## src/rtl/seg_pkg.sv

```systemverilog
// Shared encodings for the seven-segment scan controller: FSM states,
// active-low glyph constants (bit6=G .. bit0=A) and segment bit positions.
package seg_pkg;

    typedef enum logic [1:0] {
        ST_IDLE  = 2'd0,
        ST_BLANK = 2'd1,
        ST_SHOW  = 2'd2
    } scan_state_e;

    localparam logic [6:0] SEG_OFF = 7'h7F;

    localparam int unsigned SEG_A = 0;
    localparam int unsigned SEG_B = 1;
    localparam int unsigned SEG_C = 2;
    localparam int unsigned SEG_D = 3;
    localparam int unsigned SEG_E = 4;
    localparam int unsigned SEG_F = 5;
    localparam int unsigned SEG_G = 6;

    localparam logic [6:0] GLYPH_0 = 7'h40;
    localparam logic [6:0] GLYPH_1 = 7'h79;
    localparam logic [6:0] GLYPH_2 = 7'h24;
    localparam logic [6:0] GLYPH_3 = 7'h30;
    localparam logic [6:0] GLYPH_4 = 7'h19;
    localparam logic [6:0] GLYPH_5 = 7'h12;
    localparam logic [6:0] GLYPH_6 = 7'h02;
    localparam logic [6:0] GLYPH_7 = 7'h78;
    localparam logic [6:0] GLYPH_8 = 7'h00;
    localparam logic [6:0] GLYPH_9 = 7'h10;
    localparam logic [6:0] GLYPH_A = 7'h08;
    localparam logic [6:0] GLYPH_B = 7'h03;
    localparam logic [6:0] GLYPH_C = 7'h46;
    localparam logic [6:0] GLYPH_D = 7'h21;
    localparam logic [6:0] GLYPH_E = 7'h06;
    localparam logic [6:0] GLYPH_F = 7'h0E;

endpackage

```

## src/rtl/seg_hex_decode.sv

```systemverilog
// Combinational hex code to active-low seven-segment pattern; one instance
// is shared by all digits through the scan controller's digit mux.
module seg_hex_decode
    import seg_pkg::*;
(
    input  logic [3:0] code,
    output logic [6:0] seg
);

    // Glyph lookup for hex digits 0-F
    always_comb begin
        seg = SEG_OFF;
        case (code)
            4'h0:    seg = GLYPH_0;
            4'h1:    seg = GLYPH_1;
            4'h2:    seg = GLYPH_2;
            4'h3:    seg = GLYPH_3;
            4'h4:    seg = GLYPH_4;
            4'h5:    seg = GLYPH_5;
            4'h6:    seg = GLYPH_6;
            4'h7:    seg = GLYPH_7;
            4'h8:    seg = GLYPH_8;
            4'h9:    seg = GLYPH_9;
            4'hA:    seg = GLYPH_A;
            4'hB:    seg = GLYPH_B;
            4'hC:    seg = GLYPH_C;
            4'hD:    seg = GLYPH_D;
            4'hE:    seg = GLYPH_E;
            4'hF:    seg = GLYPH_F;
            default: seg = SEG_OFF;
        endcase
    end

endmodule

```

## src/rtl/seg_scan_ctrl.sv

```systemverilog
// Time-multiplexed common-anode seven-segment scan controller with a
// ghosting-guard blank per slot and frame-aligned (tear-free) digit loads.
module seg_scan_ctrl
    import seg_pkg::*;
#(
    parameter int NUM_DIGITS   = 4,
    parameter int REFRESH_DIV  = 50000,
    parameter int BLANK_CYCLES = 16,
    parameter int IDX_W        = $clog2(NUM_DIGITS)
) (
    input  logic                    clk,
    input  logic                    rst_n,
    input  logic                    enable,
    input  logic                    load_valid,
    output logic                    load_ready,
    input  logic [4*NUM_DIGITS-1:0] load_data,
    input  logic [NUM_DIGITS-1:0]   blank_mask,
    output logic [NUM_DIGITS-1:0]   an_out,
    output logic [6:0]              seg_out,
    output logic [IDX_W-1:0]        digit_idx
);

    localparam int CNT_W = $clog2(REFRESH_DIV);
    localparam logic [CNT_W-1:0] CNT_ZERO  = {CNT_W{1'b0}};
    localparam logic [CNT_W-1:0] CNT_ONE   = CNT_W'(1);
    localparam logic [CNT_W-1:0] CNT_LAST  = CNT_W'(REFRESH_DIV - 1);
    localparam logic [CNT_W-1:0] CNT_BLANK = CNT_W'(BLANK_CYCLES);
    localparam logic [IDX_W-1:0] IDX_ZERO  = {IDX_W{1'b0}};
    localparam logic [IDX_W-1:0] IDX_ONE   = IDX_W'(1);
    localparam logic [IDX_W-1:0] IDX_LAST  = IDX_W'(NUM_DIGITS - 1);
    localparam logic [NUM_DIGITS-1:0] AN_OFF = {NUM_DIGITS{1'b1}};
    localparam logic [4*NUM_DIGITS-1:0] BUF_ZERO = {(4*NUM_DIGITS){1'b0}};

    scan_state_e              state_r, state_s;
    logic [CNT_W-1:0]         cnt_r, cnt_s, cnt_inc_s;
    logic [IDX_W-1:0]         idx_r, idx_s;
    logic [4*NUM_DIGITS-1:0]  active_r, active_s;
    logic [4*NUM_DIGITS-1:0]  shadow_r, shadow_s;
    logic                     pending_r, pending_s;
    logic                     frame_end_s, commit_s, accept_s;
    logic [3:0]               code_s;
    logic [6:0]               glyph_s, seg_s;
    logic [NUM_DIGITS-1:0]    an_s;
    logic [NUM_DIGITS-1:0]    an_r;
    logic [6:0]               seg_r;
    logic                     load_ready_r;

    assign an_out     = an_r;
    assign seg_out    = seg_r;
    assign digit_idx  = idx_r;
    assign load_ready = load_ready_r;

    // Scan sequencing: slot counter, digit index and blank/show phase
    always_comb begin
        state_s   = state_r;
        cnt_s     = cnt_r;
        idx_s     = idx_r;
        cnt_inc_s = cnt_r + CNT_ONE;
        case (state_r)
            ST_IDLE: begin
                cnt_s = CNT_ZERO;
                idx_s = IDX_ZERO;
                if (enable) begin
                    state_s = ST_BLANK;
                end else begin
                    state_s = ST_IDLE;
                end
            end
            ST_BLANK, ST_SHOW: begin
                if (!enable) begin
                    state_s = ST_IDLE;
                    cnt_s   = CNT_ZERO;
                    idx_s   = IDX_ZERO;
                end else if (cnt_r == CNT_LAST) begin
                    state_s = ST_BLANK;
                    cnt_s   = CNT_ZERO;
                    if (idx_r == IDX_LAST) begin
                        idx_s = IDX_ZERO;
                    end else begin
                        idx_s = idx_r + IDX_ONE;
                    end
                end else begin
                    cnt_s = cnt_inc_s;
                    if (cnt_inc_s >= CNT_BLANK) begin
                        state_s = ST_SHOW;
                    end else begin
                        state_s = ST_BLANK;
                    end
                end
            end
            default: begin
                state_s = ST_IDLE;
                cnt_s   = CNT_ZERO;
                idx_s   = IDX_ZERO;
            end
        endcase
    end

    // Load buffers: capture into shadow, promote to active only at a frame edge or while idle
    always_comb begin
        frame_end_s = (state_r != ST_IDLE) && (cnt_r == CNT_LAST) && (idx_r == IDX_LAST);
        commit_s    = pending_r && (frame_end_s || (state_r == ST_IDLE));
        accept_s    = load_valid && !pending_r;
        active_s    = active_r;
        shadow_s    = shadow_r;
        pending_s   = pending_r;
        if (commit_s) begin
            active_s  = shadow_r;
            pending_s = 1'b0;
        end else if (accept_s) begin
            shadow_s  = load_data;
            pending_s = 1'b1;
        end else begin
            pending_s = pending_r;
        end
    end

    // Digit mux feeding the single shared decoder, using next-cycle buffer and index
    always_comb begin
        code_s = active_s[{idx_s, 2'b00} +: 4];
    end

    seg_hex_decode u_dec (
        .code (code_s),
        .seg  (glyph_s)
    );

    // Next output values; segments are pre-driven during blank so the anode edge is clean
    always_comb begin
        an_s = AN_OFF;
        if ((state_s == ST_SHOW) && !blank_mask[idx_s]) begin
            an_s[idx_s] = 1'b0;
        end else begin
            an_s = AN_OFF;
        end
        if (state_s == ST_IDLE) begin
            seg_s = SEG_OFF;
        end else begin
            seg_s = glyph_s;
        end
    end

    // State, buffers and registered outputs
    always_ff @(posedge clk or negedge rst_n) begin
        if (!rst_n) begin
            state_r      <= ST_IDLE;
            cnt_r        <= CNT_ZERO;
            idx_r        <= IDX_ZERO;
            active_r     <= BUF_ZERO;
            shadow_r     <= BUF_ZERO;
            pending_r    <= 1'b0;
            an_r         <= AN_OFF;
            seg_r        <= SEG_OFF;
            load_ready_r <= 1'b1;
        end else begin
            state_r      <= state_s;
            cnt_r        <= cnt_s;
            idx_r        <= idx_s;
            active_r     <= active_s;
            shadow_r     <= shadow_s;
            pending_r    <= pending_s;
            an_r         <= an_s;
            seg_r        <= seg_s;
            load_ready_r <= !pending_s;
        end
    end

endmodule
```

## config.mk

```make
export PLATFORM = ihp-sg13g2
export DESIGN_NAME = seg_scan_ctrl
export DESIGN_NICKNAME = d
export VERILOG_FILES = /design/src/rtl/seg_pkg.sv /design/src/rtl/seg_hex_decode.sv /design/src/rtl/seg_scan_ctrl.sv
export SDC_FILE = /design/constraint.sdc
export NUM_CORES = 1
export LEC_CHECK = 0
export ABC_AREA = 1
export BUFFER_PORTS_ARGS = -buffer_cell sg13g2_buf_2
export CAP_MARGIN = 20
export CORE_ASPECT_RATIO = 0.8
export CORE_UTILIZATION = 30
export DETAILED_ROUTE_END_ITERATION = 8
export PLACE_DENSITY = 0.49
export SYNTH_ARGS = -nofsm -noshare
export SYNTH_HDL_FRONTEND = slang
export SYNTH_SLANG_ARGS = --single-unit
```

## constraint.sdc

```tcl
create_clock -name clk -period 2.23 [get_ports clk]
set_input_delay 0.223 -clock clk [delete_from_list [all_inputs] [get_ports clk]]
set_output_delay 0.223 -clock clk [all_outputs]
set_load 0.03 [all_outputs]
```

==> impl_metrics.csv, run 1 <==
group,metric,value,unit
yosys,synth_area_leaders,"dfrbpq_1, nand2_1, nor2_1, inv_1, nand3_1",
place,dp_hpwl,8340,microns
drt,drc,0,
floorplan,tapCellCount,0,
floorplan,core,18900,sq um
hold_path,hold_path.class,"in2reg",
drt,avgRoutedWirePerCell,21.9,microns
drt,vias,2622,
yosys,synth_top_area_frac,0.543,
power_and_ir_drop,peakVddDrop,0.00686,V
worst_setup_path,path_buf_inv,1,
floorplan,fp-row-count,32,
worst_setup_path,critPathCaptureType,"flip-flop",
clocking,cts_resized,0,
drt,detail_route.iter0.violations,91,
drt,drt-vias-per-instance,5.37,
drt,wl_metal2,5090,microns
power_and_ir_drop,power_density,531,nW/um^2
yosys,syn-cell-area,5860,sq um
yosys,syn-num-nets,424,
clocking,clk_latency,0.29,ns
clocking,clkSinkCount,65,
run_status,violations,"fanout limit",
worst_setup_path,slowest_stage,"nand4_1",
timing,clock_skew,0.00770,ns
global_route,antenna_found_initial,0,
timing,fanout_violations,1,
drt,first_pass_iters,4,
drt,ant_nets,0,
worst_setup_path,required,2.40,ns
yosys,synth_top_area_cell,"dfrbpq_1",
worst_setup_path,cp-start-kind,"flip-flop",
layout,fin_area,7170,sq um
drt,dr_wl_metal3,5530,microns
yosys,yosys_warnings,1,
flow_run,maxCapViolCount,0,
global_route,grt_max_degree,17,
place,routabilityCongestion,0.483,
floorplan,dieHeight,160,microns
layout,fill_cells,1234,
layout,area_growth,22.2,%
place,post_dp_cell_area,6330,sq um
clocking,clk_pin_slew_worst_paths,0.03,ns
yosys,syn_inst,400,
timing,maxSlewViolCount,0,
timing,tns,0,ns
worst_setup_path,cp_cell_sequence,"nand3_1 > nor2_2 > nand4_1 > nand2_1 > nand3_1 > nor2_2 > nor2b_1 > nor2_1 > nand2_1 > inv_2 > nor2_1 > a21oi_1 > nor2b_1",
yosys,synth.avg_cell_area,14.7,sq um
worst_setup_path,path_max_fanout,7,
clocking,cts_max_level,4,
yosys,synth_cell_types,24,
timing,fin_crit_sh,0.895,
place,port_buffers,37,
global_route,overflow,0,
timing,hold_viol,0,
global_route,grt_pass1_wl,17600,microns
timing,worstMarginPinSlew,0.288,ns
drt,wirelength,10700,microns
layout,drive_above_1_share,0.141,
timing,timing.final.crit_period,2.00,ns
worst_setup_path,crit_arrival,2.17,ns
global_route,grt_use_total,0.0515,
floorplan,die_w,191,microns
timing,rsz0062_at_grt,"false",
yosys,ys_seq_area_frac,0.543,
worst_setup_path,path_class,"reg2reg",
global_route,grt_pass1_vias,2904,
worst_setup_path,cp_top_family,"simple AND/OR/NAND/NOR gates",
clocking,cts_root_buffer,"buf_8",
floorplan,start_util,0.311,
floorplan,io_pins,38,
clocking,ctsLongestPathBuffers,2,
clocking,cts_inserted_buffers,17,
clocking,cts_tree,"done",
layout,num_antenna_cells,0,
floorplan,dieArea,30600,sq um
timing,maxSlewHeadroom,0.885,
power_and_ir_drop,leakagePower,0.765,uW
run_status,status,"complete, but fails checks",
drt,wl_metal4,57,microns
layout,fin_nets,499,
worst_setup_path,cpPeakStageDelay,0.24,ns
timing,max_clock_freq,501,MHz
yosys,ys_ff_latch,65,
timing,finalSetupViolCount,0,
-- synth_stat cells --
| master | count |
|---|---|
| dfrbpq_1 | 65 |
| nand2b_1 | 13 |
| xnor2_1 | 8 |
| a21oi_1 | 23 |
| nand2_2 | 3 |
| a221oi_1 | 1 |
| nor2_2 | 6 |
| nand2_1 | 72 |
| nand3_1 | 25 |
| and2_1 | 6 |
| nor2b_1 | 14 |
| a22oi_1 | 1 |
| nor3_2 | 2 |
| nand2b_2 | 1 |
| mux2_1 | 3 |
| nand4_1 | 6 |
| nor3_1 | 7 |
| nor2_1 | 63 |
| inv_1 | 63 |
| o21ai_1 | 8 |
| inv_2 | 2 |
| a21o_1 | 1 |
| buf_2 | 1 |
| buf_1 | 6 |
-- path summary, 6_finish.rpt --
path                       slack (ns)                from  depth (start not counted)                      end
max                              0.23  cnt_r[0]$_DFF_PN0_                         13     seg_out[5]$_DFF_PN1_
min                              0.11        load_data[2]                          3  shadow_r[2]$_DFFE_PN0P_
max reg2reg                      0.23  cnt_r[0]$_DFF_PN0_                         13     seg_out[5]$_DFF_PN1_
min reg2reg                      0.28  cnt_r[0]$_DFF_PN0_                          1       cnt_r[0]$_DFF_PN0_
max in group asynchronous        1.43               rst_n                          4    active_r[3]$_DFF_PN0_
min in group asynchronous        0.15               rst_n                          1       cnt_r[1]$_DFF_PN0_
-- cell usage in the layout, fill, tap and decap left out, drive strengths merged --
cell    instances
a21o            1
a21oi          23
dfrbpq         65
nand3          25
nor2b          14
a221oi          1
nand4           6
mux2            3
nand2          75
nor3            9
buf            80
xnor2           8
o21ai           8
nor2           69
a22oi           1
nand2b         14
and2            6
inv            80
-- through the flow --
stage	util	setup WS, ns	hold WS [ns]	power [uW]	std cells
after global placement	0.335	0.154	0.272	2290	455
after detailed placement	0.335	0.187	0.282	2290	455
after floorplan	-	0.529	0.260	2140	400
after CTS	0.379	0.184	0.0896	3840	487
final	0.380	0.234	0.106	3800	488
after global routing	0.380	0.00329	0.0799	3970	488
-- timing repair --
item | 4_1_cts | 5_1_grt
endpoints found under the setup margin | 0 | 6
setup buffers | 0 | 1
hold buffers | 0 | 0
-- metal layers --
| layer | share of wire | up-vias | track usage |
|---|---|---|---|
| Metal5 | 0 | - | 0 |
| Metal4 | 0.0053 | 0 | 0 |
| Metal3 | 0.52 | 16 | 0.0948 |
| Metal2 | 0.48 | 1145 | 0.112 |
| Metal1 | - | 1461 | - |
-- worst reg2reg max path: stages (launching register included) --
cell      delay [ns]
dfrbpq_1        0.20
nand3_1         0.21
nor2_2          0.16
nand4_1         0.24
nand2_1         0.08
nand3_1         0.17
nor2_2          0.19
nor2b_1         0.14
nor2_1          0.05
nand2_1         0.10
inv_2           0.07
nor2_1          0.09
a21oi_1         0.09
nor2b_1         0.08
-- logic make-up after synthesis --
logic type | Yosys count | synth area share
buffers and inverters | 72 | 0.0699
AOI/OAI and AO/OA | 34 | 0.0544
xor gates and xnor gates | 8 | 0.0198
and+or+nand+nor | 218 | 0.304
DFF | 65 | 0.543
muxes | 3 | 0.00928
-- layout make-up --
cell class / instances / area, sq um / share of cell area
flip-flops and latches: 65 / 3180 / 0.444
clock inverters: 15 / 81.6 / 0.0114
clock buffers: 17 / 749 / 0.105
multi-input cells: 263 / 2270 / 0.317
inverters: 65 / 357 / 0.0499
repair buffers: 63 / 526 / 0.0734
-- power by group --
group	internal [uW]	switching, uW
combinational	158	269
clock	1090	443
sequential	1810	31.4
-- sequential cells by signal, summed over array words and instances (netlist names) --
signal	flops
an_out	4
active_r	16
shadow_r	16
load_ready	1
cnt_r	16
digit_idx	2
state_r	2
seg_out	7
pending_r	1
Power figures use the tool's default switching activity.
==> run 2, diff against run 1 <==
--- a/config.mk
+++ b/config.mk
@@ -7,11 +7,10 @@
 export LEC_CHECK = 0
 export ABC_AREA = 1
 export BUFFER_PORTS_ARGS = -buffer_cell sg13g2_buf_2
-export CAP_MARGIN = 20
 export CORE_ASPECT_RATIO = 0.8
 export CORE_UTILIZATION = 30
 export DETAILED_ROUTE_END_ITERATION = 8
-export PLACE_DENSITY = 0.49
+export PLACE_DENSITY = 0.56
 export SYNTH_ARGS = -nofsm -noshare
 export SYNTH_HDL_FRONTEND = slang
 export SYNTH_SLANG_ARGS = --single-unit
==> impl_metrics.csv, run 2 (synthesized netlist as in run 1, its figures left out) <==
group,metric,value,unit
timing,finalSetupViolCount,0,
floorplan,start_util,0.311,
timing,tns,0,ns
power_and_ir_drop,peakVddDrop,0.00824,V
floorplan,die_w,191,microns
worst_setup_path,path_class,"reg2reg",
global_route,grt_pass1_vias,2888,
floorplan,dieHeight,160,microns
hold_path,hold_path.class,"in2reg",
drt,ant_nets,0,
floorplan,tapCellCount,0,
layout,fin_area,7160,sq um
worst_setup_path,crit_arrival,2.18,ns
power_and_ir_drop,power,3810,uW
floorplan,io_pins,38,
worst_setup_path,startpoint,"cnt_r[0]$_DFF_PN0_",
drt,drt-vias-per-instance,5.42,
drt,wl_metal2,4740,microns
power_and_ir_drop,power_density,533,nW/um^2
power_and_ir_drop,pwr-share-comb,0.114,
layout,area_growth,22.1,%
worst_setup_path,cpPeakStageDelay,0.21,ns
timing,fanout_violations,1,
timing,maxSlewViolCount,0,
place,routabilityCongestion,0.473,
layout,register_area,3180,sq um
clocking,postCtsHoldBufs,0,
timing,hold_viol,0,
layout,drive_above_1_share,0.144,
worst_setup_path,required,2.41,ns
clocking,clk_latency,0.30,ns
timing,fin_crit_sh,0.895,
layout,fin_nets,497,
power_and_ir_drop,intPower,3060,uW
clocking,ctsLongestPathBuffers,2,
worst_setup_path,slowest_stage,"dfrbpq_1",
floorplan,core,18900,sq um
timing,maxSlewHeadroom,0.871,
worst_setup_path,cp-endpoint,"seg_out[6]$_DFF_PN1_",
drt,vias,2635,
drt,dr_wl_metal3,5730,microns
power_and_ir_drop,leakagePower,0.767,uW
clocking,cts_root_buffer,"buf_8",
timing,worstMarginPinSlew,0.324,ns
run_status,violations,"fanout limit",
clocking,cts_max_level,4,
worst_setup_path,cp-start-kind,"flip-flop",
power_and_ir_drop,sequentialPowerShare,0.483,
drt,highest_layer,"Metal4",
layout,final_common_cell,"inv_1",
flow_run,maxCapViolCount,0,
timing,rsz0062_at_grt,"false",
global_route,antenna_found_initial,0,
global_route,overflow,0,
power_and_ir_drop,p_switching,755,uW
floorplan,dieArea,30600,sq um
clocking,cts_tree,"done",
worst_setup_path,r2r_start,"cnt_r[0]$_DFF_PN0_",
place,post_dp_cell_area,6310,sq um
global_route,grt_max_degree,17,
floorplan,fp-row-count,32,
worst_setup_path,critPathCaptureType,"flip-flop",
clocking,clk_pin_slew_worst_paths,0.03,ns
layout,reg_top3,"active_r (16), cnt_r (16), shadow_r (16)",
place,dp_hpwl,8310,microns
worst_setup_path,r2r_slack,0.23,ns
drt,avgRoutedWirePerCell,21.7,microns
worst_setup_path,cp_cell_sequence,"nand3_1 > nor3_1 > nand4_1 > buf_2 > nand2_2 > nand2_2 > buf_1 > buf_1 > nand2_1 > nand3_1 > nand2_1 > nor2_2 > nor2_1 > a21oi_1 > a21oi_1 > nor2b_1",
layout,fill_cells,1223,
worst_setup_path,path_max_fanout,8,
timing,max_clock_freq,501,MHz
power_and_ir_drop,switching_share,0.198,
layout,multiInputGateArea,2270,sq um
layout,num_antenna_cells,0,
clocking,clkSinkCount,65,
drt,first_pass_iters,4,
global_route,grt_use_total,0.0497,
place,post-place-ws,0.130,ns
power_and_ir_drop,clock_power_share,0.403,
timing,finalWorstSetupSlack,0.234,ns
timing,clock_skew,0.00439,ns
timing,timing.final.crit_period,2.00,ns
run_status,status,"complete, but fails checks",
worst_setup_path,rr_endpoint,"seg_out[6]$_DFF_PN1_",
clocking,cts_inserted_buffers,17,
worst_setup_path,r2r.worst_path.cells,16,
place,port_buffers,37,
layout,layout_common_cells,"inv_1, nand2_1, dfrbpq_1",
drt,drc,0,
global_route,grt_pass1_wl,17000,microns
drt,wl_metal4,78,microns
drt,detail_route.iter0.violations,131,
drt,wirelength,10500,microns
## run 2: changes by cell type in the layout (fill, tap and decap cells not counted), sizes merged
cell / change
buf: -2
## run 2: worst min path at each step
stage | startpoint | to | depth (start not counted)
floorplan | cnt_r[0]$_DFF_PN0_ | cnt_r[0]$_DFF_PN0_ | 1
global placement | cnt_r[0]$_DFF_PN0_ | cnt_r[0]$_DFF_PN0_ | 1
detailed placement | cnt_r[0]$_DFF_PN0_ | cnt_r[0]$_DFF_PN0_ | 1
CTS | load_data[5] | shadow_r[5]$_DFFE_PN0P_ | 3
global route | load_data[12] | shadow_r[12]$_DFFE_PN0P_ | 3
finish | load_data[12] | shadow_r[12]$_DFFE_PN0P_ | 3
## run 2: per-stage QoR
| stage | cells | util | hold WS, ns |
|---|---|---|---|
| after detailed placement | 453 | 0.335 | 0.287 |
| final | 486 | 0.379 | 0.107 |
| after global routing | 486 | 0.379 | 0.0829 |
| after floorplan | 400 | - | 0.260 |
| after CTS | 485 | 0.379 | 0.0935 |
| after global placement | 453 | 0.335 | 0.271 |
## run 2: cell type report
class | count | area share
Sequential cell | 65 | 0.445
Multi-Input combinational cell | 263 | 0.318
Clock buffer | 17 | 0.105
Timing Repair Buffer | 61 | 0.0715
Inverter | 65 | 0.0499
Clock inverter | 15 | 0.0114
## run 2: power groups by stage
stage                     Sequential [uW]  Clock [uW]  Combinational, uW
after global routing                 1860        1620                493
after CTS                            1840        1560                442
after floorplan                      1850           0                298
final                                1840        1540                434
after global placement               1850           0                432
after detailed placement             1860           0                437
## run 2: routing by layer
layer,GRT usage,up-vias
Metal1,-,1453
Metal2,0.102,1166
Metal3,0.0962,16
Metal4,0,0
Metal5,0,-
## run 2: worst max-delay path, delay by kind of cell, from the launching register on
family	cells	cell delay, ns
and+or+nand+nor	11	1.06
buffers and inverters	3	0.40
AOI/OAI and AO/OA	2	0.23
DFF	1	0.21
## run 2: timing repair
item                                    4_1_cts  5_1_grt
endpoints found under the setup margin        0        7
setup buffers                                 0        1
gates resized for setup                       0        1
==> run 3, diff against run 2 <==
==> constraint.sdc (replaced) <==
create_clock -name clk -period 2.5 [get_ports clk]
set_input_delay 0.25 -clock clk [delete_from_list [all_inputs] [get_ports clk]]
set_output_delay 0.25 -clock clk [all_outputs]
set_load 0.03 [all_outputs]
==> impl_metrics.csv, run 3 (synthesized netlist as in run 1, its figures left out) <==
group,metric,value,unit
run_status,status,"complete, but fails checks",
run_status,violations,"fanout limit",
drt,drt-vias-per-instance,5.42,
worst_setup_path,critPathCaptureType,"flip-flop",
flow_run,maxCapViolCount,0,
worst_setup_path,required,2.68,ns
worst_setup_path,r2r.worst_path.cells,15,
floorplan,tapCellCount,0,
global_route,overflow,0,
global_route,grt_pass1_wl,17100,microns
timing,maxSlewViolCount,0,
clocking,cts_tree,"done",
global_route,grt_use_total,0.0492,
worst_setup_path,rr_endpoint,"seg_out[6]$_DFF_PN1_",
timing,fin_crit_sh,0.857,
global_route,grt_max_degree,17,
timing,whs,0.137,ns
drt,drc,0,
timing,timing.final.crit_period,2.14,ns
clocking,post-cts-setup-buffers,0,
layout,final_common_cell,"inv_1",
floorplan,io_pins,38,
power_and_ir_drop,power_density,476,nW/um^2
layout,area_growth,21.7,%
drt,avgRoutedWirePerCell,21.6,microns
floorplan,dieArea,30600,sq um
drt,detail_route.iter0.violations,145,
floorplan,dieHeight,160,microns
hold_path,worstHoldPathCells,3,
hold_path,hp-start,"load_data[4]",
drt,wirelength,10500,microns
worst_setup_path,path_max_fanout,8,
timing,clock_skew,0.00474,ns
power_and_ir_drop,peakVddDrop,0.0151,V
clocking,cts_max_level,4,
timing,rsz0062_at_grt,"false",
global_route,antenna_found_initial,0,
timing,hold_viol,0,
layout,reg_top3,"active_r (16), cnt_r (16), shadow_r (16)",
timing,maxSlewHeadroom,0.871,
layout,layout_common_cells,"inv_1, nand2_1, dfrbpq_1",
timing,max_clock_freq,467,MHz
drt,ant_nets,0,
power_and_ir_drop,power,3400,uW
timing,fanout_violations,1,
layout,final_util,0.378,
floorplan,die_w,191,microns
hold_path,hold_path.class,"in2reg",
place,routabilityCongestion,0.472,
clocking,postCtsHoldBufs,0,
timing,worstMarginPinSlew,0.323,ns
drt,first_pass_iters,4,
worst_setup_path,r2r_slack,0.36,ns
clocking,clk_pin_slew_worst_paths,0.03,ns
layout,num_antenna_cells,0,
place,port_buffers,37,
clocking,clk_latency,0.29,ns
layout,fin_nets,495,
worst_setup_path,crit_arrival,2.32,ns
clocking,ctsLongestPathBuffers,2,
hold_path,min_to,"shadow_r[4]$_DFFE_PN0P_",
clocking,cts_root_buffer,"buf_8",
place,dp_hpwl,8150,microns
power_and_ir_drop,leakagePower,0.766,uW
worst_setup_path,cp-start-kind,"flip-flop",
floorplan,fp-row-count,32,
floorplan,core,18900,sq um
global_route,grt_pass1_vias,2835,
timing,tns,0,ns
drt,vias,2624,
clocking,cts_inserted_buffers,17,
layout,drive_above_1_share,0.140,
clocking,clkSinkCount,65,
worst_setup_path,r2r_start,"cnt_r[0]$_DFF_PN0_",
worst_setup_path,path_class,"reg2reg",
floorplan,start_util,0.311,
clocking,cts_resized,0,
timing,finalSetupViolCount,0,
==> run 3: changes by cell type in the layout (fill, tap and decap cells not counted), sizes merged <==
cell	before	now
buf	78	76
==> run 3: area by class of cell <==
| class | instances | area, sq um |
|---|---|---|
| flip-flops and latches | 65 | 3180 |
| inverters | 65 | 357 |
| fillers | 1230 | 11700 |
| clock buffers | 17 | 749 |
| multi-input cells | 263 | 2270 |
| repair buffers | 59 | 495 |
| clock inverters | 15 | 81.6 |
==> run 3: critical path, stage by stage, from the launching register on <==
cell,delay [ns]
dfrbpq_1,0.20
nand3_1,0.19
nor3_1,0.14
nand4_1,0.22
nand2_2,0.13
nand2_1,0.17
buf_1,0.19
buf_1,0.13
nand2b_1,0.06
nand3_1,0.08
nand2_1,0.06
nor2_2,0.06
nor2_1,0.14
a21oi_1,0.13
a21oi_1,0.10
nor2b_1,0.04
==> run 3: worst max-delay path by stage <==
stage,start,endpoint,cells past startpoint
after detailed placement,cnt_r[0]$_DFF_PN0_,seg_out[6]$_DFF_PN1_,15
after global routing,cnt_r[0]$_DFF_PN0_,seg_out[6]$_DFF_PN1_,15
after global placement,cnt_r[0]$_DFF_PN0_,seg_out[6]$_DFF_PN1_,15
final,cnt_r[0]$_DFF_PN0_,seg_out[6]$_DFF_PN1_,15
after floorplan,cnt_r[0]$_DFF_PN0_,an_out[1]$_DFF_PN1_,11
after CTS,cnt_r[0]$_DFF_PN0_,seg_out[6]$_DFF_PN1_,15
==> run 3: stage by stage <==
stage                     cells  instance area (sq um)  worst slack [ns]
after floorplan             400                   5860             0.799
after global placement      452                   6310             0.411
after detailed placement    452                   6310             0.371
after CTS                   484                   7140             0.375
after global routing        484                   7140            0.0684
final                       484                   7140             0.358
==> run 3: layer usage <==
| layer | wire (microns) | vias to the layer above | global-route usage |
|---|---|---|---|
| Metal3 | 5750 | 26 | 0.0951 |
| Metal5 | 0 | - | 0 |
| Metal2 | 4580 | 1150 | 0.102 |
| Metal4 | 134 | 0 | 0 |
| Metal1 | - | 1448 | - |
==> run 3: where the power goes <==
| part | switching, uW | internal [uW] | total, uW |
|---|---|---|---|
| clock | 395 | 973 | 1370 |
| combinational | 246 | 140 | 386 |
| sequential | 29.7 | 1610 | 1640 |
| total | 670 | 2730 | 3400 |
